### config.mk
export PLATFORM = asap7
export DESIGN_NAME = gmux_8way_16
export DESIGN_NICKNAME = d
export VERILOG_FILES = /design/src/rtl/gmux_pkg.sv /design/src/rtl/gmux_2way_16.sv /design/src/rtl/gmux_8way_16.sv
export SDC_FILE = /design/constraint.sdc
export NUM_CORES = 1
export LEC_CHECK = 0
export ABC_AREA = 1
export BUFFER_PORTS_ARGS = -buffer_cell BUFx4_ASAP7_75t_R
export CAP_MARGIN = 40
export CORE_AREA = 2.5 2.5 12.8 13
export CORNER = BC
export DETAILED_ROUTE_END_ITERATION = 12
export DIE_AREA = 0 0 15.3 15.5
export HOLD_SLACK_MARGIN = 2.0
export PLACE_DENSITY = 0.78
export RECOVER_POWER = 25
export SYNTH_ARGS = -nofsm -noshare
export SYNTH_HDL_FRONTEND = slang
export SYNTH_HIERARCHICAL = 1
export SYNTH_MINIMUM_KEEP_SIZE = 0
export SYNTH_SLANG_ARGS = --single-unit
### constraint.sdc
# times in ps, capacitances in fF
create_clock -name clk -period 156 [get_ports clk]
set_input_delay 23.4 -clock clk [delete_from_list [all_inputs] [get_ports clk]]
set_output_delay 23.4 -clock clk [all_outputs]
set_load 0.5 [all_outputs]
### src/rtl/gmux_pkg.sv
// Shared definitions for the gmux selector family: select width, way count and named select codes.
package gmux_pkg;

    localparam int unsigned SEL_W  = 3;
    localparam int unsigned N_WAYS = 8;

    typedef logic [SEL_W-1:0] sel_t;

    localparam sel_t SEL_A = 3'd0;
    localparam sel_t SEL_B = 3'd1;
    localparam sel_t SEL_C = 3'd2;
    localparam sel_t SEL_D = 3'd3;
    localparam sel_t SEL_E = 3'd4;
    localparam sel_t SEL_F = 3'd5;
    localparam sel_t SEL_G = 3'd6;
    localparam sel_t SEL_H = 3'd7;

endpackage

### src/rtl/gmux_2way_16.sv
// Two-input word selector used as the leaf cell of the 8-way tree: out = sel ? b : a.
module gmux_2way_16 #(
    parameter int unsigned WIDTH = 16
) (
    input  logic [WIDTH-1:0] a,
    input  logic [WIDTH-1:0] b,
    input  logic             sel,
    output logic [WIDTH-1:0] out
);

    assign out = sel ? b : a;

endmodule

### src/rtl/gmux_8way_16.sv
// 8-input word selector built as a 3-level tree of 2-way muxes, plus a registered copy of the result.
// Optional parity outputs (out_par, out_par_q) are enabled by defining GMUX_8WAY_16_PARITY_EN.
module gmux_8way_16
    import gmux_pkg::*;
#(
    parameter int unsigned WIDTH = 16
) (
    input  logic             clk,
    input  logic             rst,
    input  logic [WIDTH-1:0] a,
    input  logic [WIDTH-1:0] b,
    input  logic [WIDTH-1:0] c,
    input  logic [WIDTH-1:0] d,
    input  logic [WIDTH-1:0] e,
    input  logic [WIDTH-1:0] f,
    input  logic [WIDTH-1:0] g,
    input  logic [WIDTH-1:0] h,
    input  logic [SEL_W-1:0] sel,
`ifdef GMUX_8WAY_16_PARITY_EN
    output logic             out_par,
    output logic             out_par_q,
`endif
    output logic [WIDTH-1:0] out,
    output logic [WIDTH-1:0] out_q
);

    logic [WIDTH-1:0] l1_ab, l1_cd, l1_ef, l1_gh;
    logic [WIDTH-1:0] l2_ad, l2_eh;
    logic [WIDTH-1:0] out_d;

    // Level 1: sel[0] picks within each adjacent pair.
    gmux_2way_16 #(.WIDTH(WIDTH)) u_l1_ab (.a(a), .b(b), .sel(sel[0]), .out(l1_ab));
    gmux_2way_16 #(.WIDTH(WIDTH)) u_l1_cd (.a(c), .b(d), .sel(sel[0]), .out(l1_cd));
    gmux_2way_16 #(.WIDTH(WIDTH)) u_l1_ef (.a(e), .b(f), .sel(sel[0]), .out(l1_ef));
    gmux_2way_16 #(.WIDTH(WIDTH)) u_l1_gh (.a(g), .b(h), .sel(sel[0]), .out(l1_gh));

    gmux_2way_16 #(.WIDTH(WIDTH)) u_l2_ad (.a(l1_ab), .b(l1_cd), .sel(sel[1]), .out(l2_ad));
    gmux_2way_16 #(.WIDTH(WIDTH)) u_l2_eh (.a(l1_ef), .b(l1_gh), .sel(sel[1]), .out(l2_eh));

    gmux_2way_16 #(.WIDTH(WIDTH)) u_l3 (.a(l2_ad), .b(l2_eh), .sel(sel[2]), .out(out));

`ifdef GMUX_8WAY_16_PARITY_EN
    logic out_par_d;

    always_comb begin
        out_d     = out;
        out_par   = ^out;
        out_par_d = out_par;
    end

    always_ff @(posedge clk or posedge rst) begin
        if (rst) begin
            out_q     <= '0;
            out_par_q <= 1'b0;
        end else begin
            out_q     <= out_d;
            out_par_q <= out_par_d;
        end
    end
`else
    always_comb begin
        out_d = out;
    end

    always_ff @(posedge clk or posedge rst) begin
        if (rst) begin
            out_q <= '0;
        end else begin
            out_q <= out_d;
        end
    end
`endif

endmodule

==> results.md, run 1 <==
* Port bufs at 164
* Primary FF master, synth: DFFASRHQNx1
* Flops & latches, synth at 16
* Die area at 237 um^2
* CTS Sinks at 16
* Post-synthesis simple-gate area fraction at 0.737
* Gpl congestion at 0.529
* FMAX at 5930 MHz
* Largest Register: out_q
* Clk buf depth at 2
* DR WL M3 at 580 um
* Top-count cell post-synth: NAND2x1
* # fillers at 558
* Power share of the combinational group at 0.714
* Worst-Margin Slew at 103 ps
* Cell count after synthesis at 398
* Initial DRC Count at 59
* Unrepaired setup endpoints after global routing: true
* Reg area at 6.07 um^2
* Final hold violation count at 0
* Syn Area/Cell at 0.128 um^2
* Die width at 15.3 um
* Clock-pin slew on the worst setup and hold paths at 23 ps
* Psw at 0.383 mW
* Compound-Gate Fraction of Synth Area at 0
* Xor/xnor share of the synthesized area at 0
* Setup WS post-layout at -12.6 ps
* Final WL at 1370 um
* Via count at 3714
* Chip height at 15.5 um
* Ratio of cells with drive above 1 in the final layout at 0.655
* Ys async rst share at 1.00
* Leak at 56.8 nW
* Site Rows at 38
* Fin Setup TNS at -152 ps
* Area Growth Syn to Fin at 45.1%
* Slew HR at 0.679
* CP Class: in -> out
* Int Power at 0.525 mW
* Clock power share at 0.118
* Status: finished with violations
* Placed cell areas at 68.0 um^2
* Total Power at 0.908 mW
* Final min period at 169 ps
* Final core utilization at 0.702
* H-tree levels at 1
* Design area at 73.9 um^2
* Final period utilization at 1.08
* Synth area leaders: NAND2x2, NAND2x1, DFFASRHQNx1
* Top Ports at 165
* Worst Path Max Fanout at 8
* Adder-cell share of the synthesized area at 0
* M4 wire length at 222 um
* CTS Root Cell: BUFx2
* Pwr dens at 12300 nW/um^2
* Detailed placement HPWL at 1170 um
* Multi-input gate area at 38.9 um^2
* Total track usage at 0.0676
* # diodes at 0
* Max-cap violations at 0
* DRT Pass-1 Iters at 4
* Wl on M2 at 402 um
* Min Hold Slack at 26.3 ps
* Seq/Total Area, Yosys at 0.119
* Post-synth top area cell: NAND2x2
* Setup violators final at 16
* Ys Warns at 39
* Largest net degree at the start of global routing at 20
* ANT nets after route at 0
* Largest family of logic cells by synthesized area: simple AND/OR/NAND/NOR gates
* Share of power burned in registers at 0.169
* Synth top area share at 0.401
* Vias in the first global route at 3880
* First-pass GRT wire length at 2020 um
* TritonCTS clock tree: built
* Vias per inst at 5.52
* Crit. End Element: output pin
* Hold WC Path Type: in -> async
* Core area at 105 um^2
* Starting Density at 0.484
* Critical Path RT at 133 ps
* Sw Ratio at 0.421
* Max reg flops at 16
* Failing checks: setup timing
* Distinct cells, synth at 8
* Top flop regs: out_q: 16 flops
* Drt wl/cell at 2.03 um
* Netlist Area Pre-Place at 50.9 um^2
* Maximum vdd drop at 5.39 mV
* Max-slew violations at 0
* Synth cell count leaders: NAND2x1, NAND2x2, INVx3, DFFASRHQNx1, BUFx12f
* GRT Residual Overflow at 0
* # nets final at 731
* # DRC at 0
* CTS Buf Count at 3
* Worst Path Arrival at 145 ps
* CP startpoint kind: input pin
## power groups by stage
| stage | logic [mW] | clock network (mW) | registers (mW) |
|---|---|---|---|
| finish | 0.648 | 0.107 | 0.153 |
| global route | 0.673 | 0.111 | 0.154 |
| CTS | 0.629 | 0.107 | 0.153 |
| detailed placement | 0.579 | 0 | 0.157 |
| global placement | 0.576 | 0 | 0.156 |
| floorplan | 0.376 | 0 | 0.156 |
## cell families (layout without fill, tap and decap cells)
kind of cell	count (synthesis)	in the layout
buf+inv	45	229
other cells	1	16
flops	16	16
simple gates	336	336
## worst paths after layout
kind                         from             endpoint  slack (ps)  cells after the start
min in group clk           sel[2]  out_q[15]$_DFF_PP0_          28                      3
hold / removal                rst  out_q[11]$_DFF_PP0_          26                      3
max in group asynchronous     rst  out_q[13]$_DFF_PP0_         109                      3
setup / recovery           sel[0]               out[7]         -13                     10
## per-layer routing
metal / track usage / vias to the layer above
M7: 0 / -
M5: 0.0452 / 2
M1: - / 1529
M6: 0 / 0
M3: 0.122 / 231
M2: 0.113 / 1853
M4: 0.0560 / 99
## stage by stage
stage / setup slack [ps] / std cells
6_report: -12.6 / 673
5_1_grt: -16.1 / 673
4_1_cts: -11.7 / 667
3_5_place_dp: -36.2 / 649
3_3_place_gp: -33.2 / 649
2_1_floorplan: 16.0 / 413
## cell type report
| type | instances | area share |
|---|---|---|
| Timing Repair inverter | 5 | 0.0112 |
| Clock buffer | 4 | 0.00533 |
| Timing Repair Buffer | 196 | 0.299 |
| Inverter | 24 | 0.0359 |
| Tie cell | 16 | 0.00947 |
| Sequential cell | 16 | 0.0821 |
| Tap cell | 76 | 0.0300 |
| Multi-Input combinational cell | 336 | 0.527 |
## placed cells by master, fill, tap and decap left out
cell type and instances:
BUFx12f 10, BUFx2 4, BUFx3 15, BUFx4 146, BUFx4f 10, BUFx6f 14
BUFx8 1, DFFASRHQNx1 16, INVx1 1, INVx11 6, INVx13 4, INVx3 16
INVx6 1, INVx8 1, NAND2x1 173, NAND2x2 163, TIEHIx1 16
## worst max-delay path, stage by stage
cell and delay, ps:
BUFx12f 12, BUFx12f 19, INVx13 9, NAND2x2 9, NAND2x2 10, NAND2x2 8, NAND2x2 12, NAND2x2 8
NAND2x2 11, BUFx4f 13
## what timing repair did
item	CTS	global route
endpoints found under the hold margin	16	0
setup buffers	6	6
resized for setup	60	24
pin swaps	68	76
setup endpoints to repair	16	16
cloned	7	0
hold buffers	1	0
Note: power is estimated with default switching activity, not from simulation.
==> run 2, diff against run 1 <==
- SETUP_SLACK_MARGIN: default -> 40.0
- clock period: 156 -> 201 ps (I/O delays scaled with it)
==> results.md, run 2 (synthesis gave the netlist of run 1 again) <==
* Largest net degree at the start of global routing at 20 (unchanged)
* Die width at 15.3 um (unchanged)
* Slowest-stage cell, CP: BUFx12f
* DRT Pass-1 Iters at 4 (unchanged)
* Site Rows at 38 (unchanged)
* Crit-path cells: BUFx12f -> BUFx12f -> INVx11 -> NAND2x1 -> NAND2x1 -> NAND2x1 -> NAND2x1 -> NAND2x1 -> NAND2x1 -> BUFx4f
* Fin Setup TNS at 0 ps (+152 ps)
* # diodes at 0 (unchanged)
* CTS Buf Count at 3 (unchanged)
* CTS Sinks at 16 (unchanged)
* Int Power at 0.402 mW (-24%)
* Commonest non-fill, non-tap cells in the layout: NAND2x2, NAND2x1, BUFx4
* Maximum vdd drop at 3.89 mV (-28%)
* # fillers at 559 (+0.18%)
* Cell repeated most along the worst path: NAND2x1
* Area Growth Syn to Fin at 44.3%
* # DRC at 0 (unchanged)
* Top flop regs: out_q: 16 flops
* Ratio of cells with drive above 1 in the final layout at 0.663 (+0.00832)
* Total track usage at 0.0687 (+0.00110)
* Crit. End Element: output pin
* Psw at 0.298 mW (-22%)
* Initial DRC Count at 67 (+14%)
* Vias in the first global route at 3984 (+2.7%)
* H-tree levels at 1 (unchanged)
* FMAX at 5550 MHz
* Unrepaired setup endpoints after global routing: true
* Wl on M2 at 425 um (+5.7%)
* M4 wire length at 200 um (-9.9%)
* Gpl congestion at 0.533 (+0.70%)
* Design area at 73.5 um^2 (-0.55%)
* Max-cap violations at 0 (unchanged)
* Min Hold Slack at 25.0 ps (-1.34 ps)
* Detailed placement HPWL at 1150 um (-1.5%)
* Worst setup path startpoint: sel[0]
* Largest Register: out_q
* Worst-Margin Slew at 108 ps (+4.93 ps)
* Via count at 3630 (-2.3%)
* Status: finished, final reports clean
* Final min period at 180 ps
* Critical Path RT at 171 ps (+38 ps)
* Clock power share at 0.119 (about the same)
* Die area at 237 um^2 (unchanged)
* Pwr dens at 9530 nW/um^2 (-22%)
* Hold WC Path Type: in -> async
* Leak at 56.7 nW (about the same)
* Chip height at 15.5 um (unchanged)
* Leading cell type in the layout, fill and taps excluded: NAND2x2
* CP Class: in -> out
* Worst Path Max Fanout at 8 (unchanged)
* Clock-pin slew on the worst setup and hold paths at 21 ps (-2 ps)
* Top Ports at 165 (unchanged)
* CP startpoint kind: input pin
* ANT nets after route at 0 (unchanged)
* Multi-input gate area at 39.4 um^2 (+1.2%)
* Vias per inst at 5.47 (-0.94%)
* Port bufs at 164 (unchanged)
* Worst Setup EP: out[15]
* Power share of the combinational group at 0.711 (-0.003)
* Drt wl/cell at 2.04 um (+0.32%)
* GRT Residual Overflow at 0 (unchanged)
* Share of power burned in registers at 0.170 (about the same)
* Setup violators final at 0 (-16)
* Final period utilization at 0.897
* Core area at 105 um^2 (unchanged)
* CTS Root Cell: BUFx2
* Starting Density at 0.484 (unchanged)
* Max reg flops at 16 (unchanged)
* DR WL M3 at 582 um (+0.34%)
* Worst Path Arrival at 150 ps (+5 ps)
* Slowest cell delay on critical path at 17 ps (-2 ps)
* TritonCTS clock tree: built
* Clk buf depth at 2 (unchanged)
* Reg area at 6.07 um^2 (unchanged)
* # nets final at 722 (-1.2%)
* Max-slew violations at 0 (unchanged)
* First-pass GRT wire length at 2050 um (+1.5%)
* Final hold violation count at 0 (unchanged)
* Placed cell areas at 67.4 um^2 (-0.90%)
* Final WL at 1360 um (-1.0%)
* Slew HR at 0.664 (-0.0154)
* Sw Ratio at 0.426 (+0.00441)
run 2: worst min path at each step:
stage / from / slack (ps) / end / cells after the start
2_1_floorplan: rst / 28 / out_q[0]$_DFF_PP0_ / 1
3_3_place_gp: rst / 45 / out_q[9]$_DFF_PP0_ / 2
3_5_place_dp: rst / 45 / out_q[9]$_DFF_PP0_ / 2
4_1_cts: rst / 7 / out_q[9]$_DFF_PP0_ / 2
5_1_grt: rst / 26 / out_q[12]$_DFF_PP0_ / 2
6_report: rst / 25 / out_q[9]$_DFF_PP0_ / 2
run 2: what timing repair did:
| item | 4_1_cts | 5_1_grt |
|---|---|---|
| setup endpoints to repair | 16 | 16 |
| gates resized for setup | 88 | 5 |
| gates cloned | 6 | 0 |
| hold buffers | 0 | 0 |
| pin swaps | 98 | 37 |
| setup buffers | 8 | 2 |
run 2: per-stage QoR:
step                cells  setup WS [ps]  utilization  power [mW]
CTS                   662           22.4        0.695       0.699
detailed placement    644          -4.23        0.640       0.566
finish                664           20.7        0.698       0.700
floorplan             413           47.5            -       0.413
global route          664           15.8        0.698       0.724
global placement      644          -2.08        0.640       0.563
run 2: cell type report:
cell class,instances,area share
Multi-Input combinational cell,336,0.536
Timing Repair Buffer,188,0.291
Sequential cell,16,0.0826
Inverter,24,0.0357
Tap cell,76,0.0302
Timing Repair inverter,4,0.0103
Tie cell,16,0.00953
Clock buffer,4,0.00536
run 2: critical path, delay by kind of cell:
kind | cells | cell delay, ps
buf+inv | 4 | 54
simple gates | 6 | 61
run 2: power by group through the flow:
| stage | Clock [mW] | Combinational [mW] | Sequential, mW |
|---|---|---|---|
| 6_report | 0.0834 | 0.497 | 0.119 |
| 5_1_grt | 0.0871 | 0.517 | 0.120 |
| 4_1_cts | 0.0839 | 0.496 | 0.119 |
| 3_5_place_dp | 0 | 0.445 | 0.122 |
| 3_3_place_gp | 0 | 0.442 | 0.121 |
| 2_1_floorplan | 0 | 0.292 | 0.121 |
run 2: per-layer routing:
metal	vias up	track usage	share of wire
M6	0	0	0
M3	215	0.126	0.43
M7	-	0	0
M4	85	0.0491	0.15
M5	0	0.0404	0.11
M1	1511	-	-
M2	1819	0.125	0.31
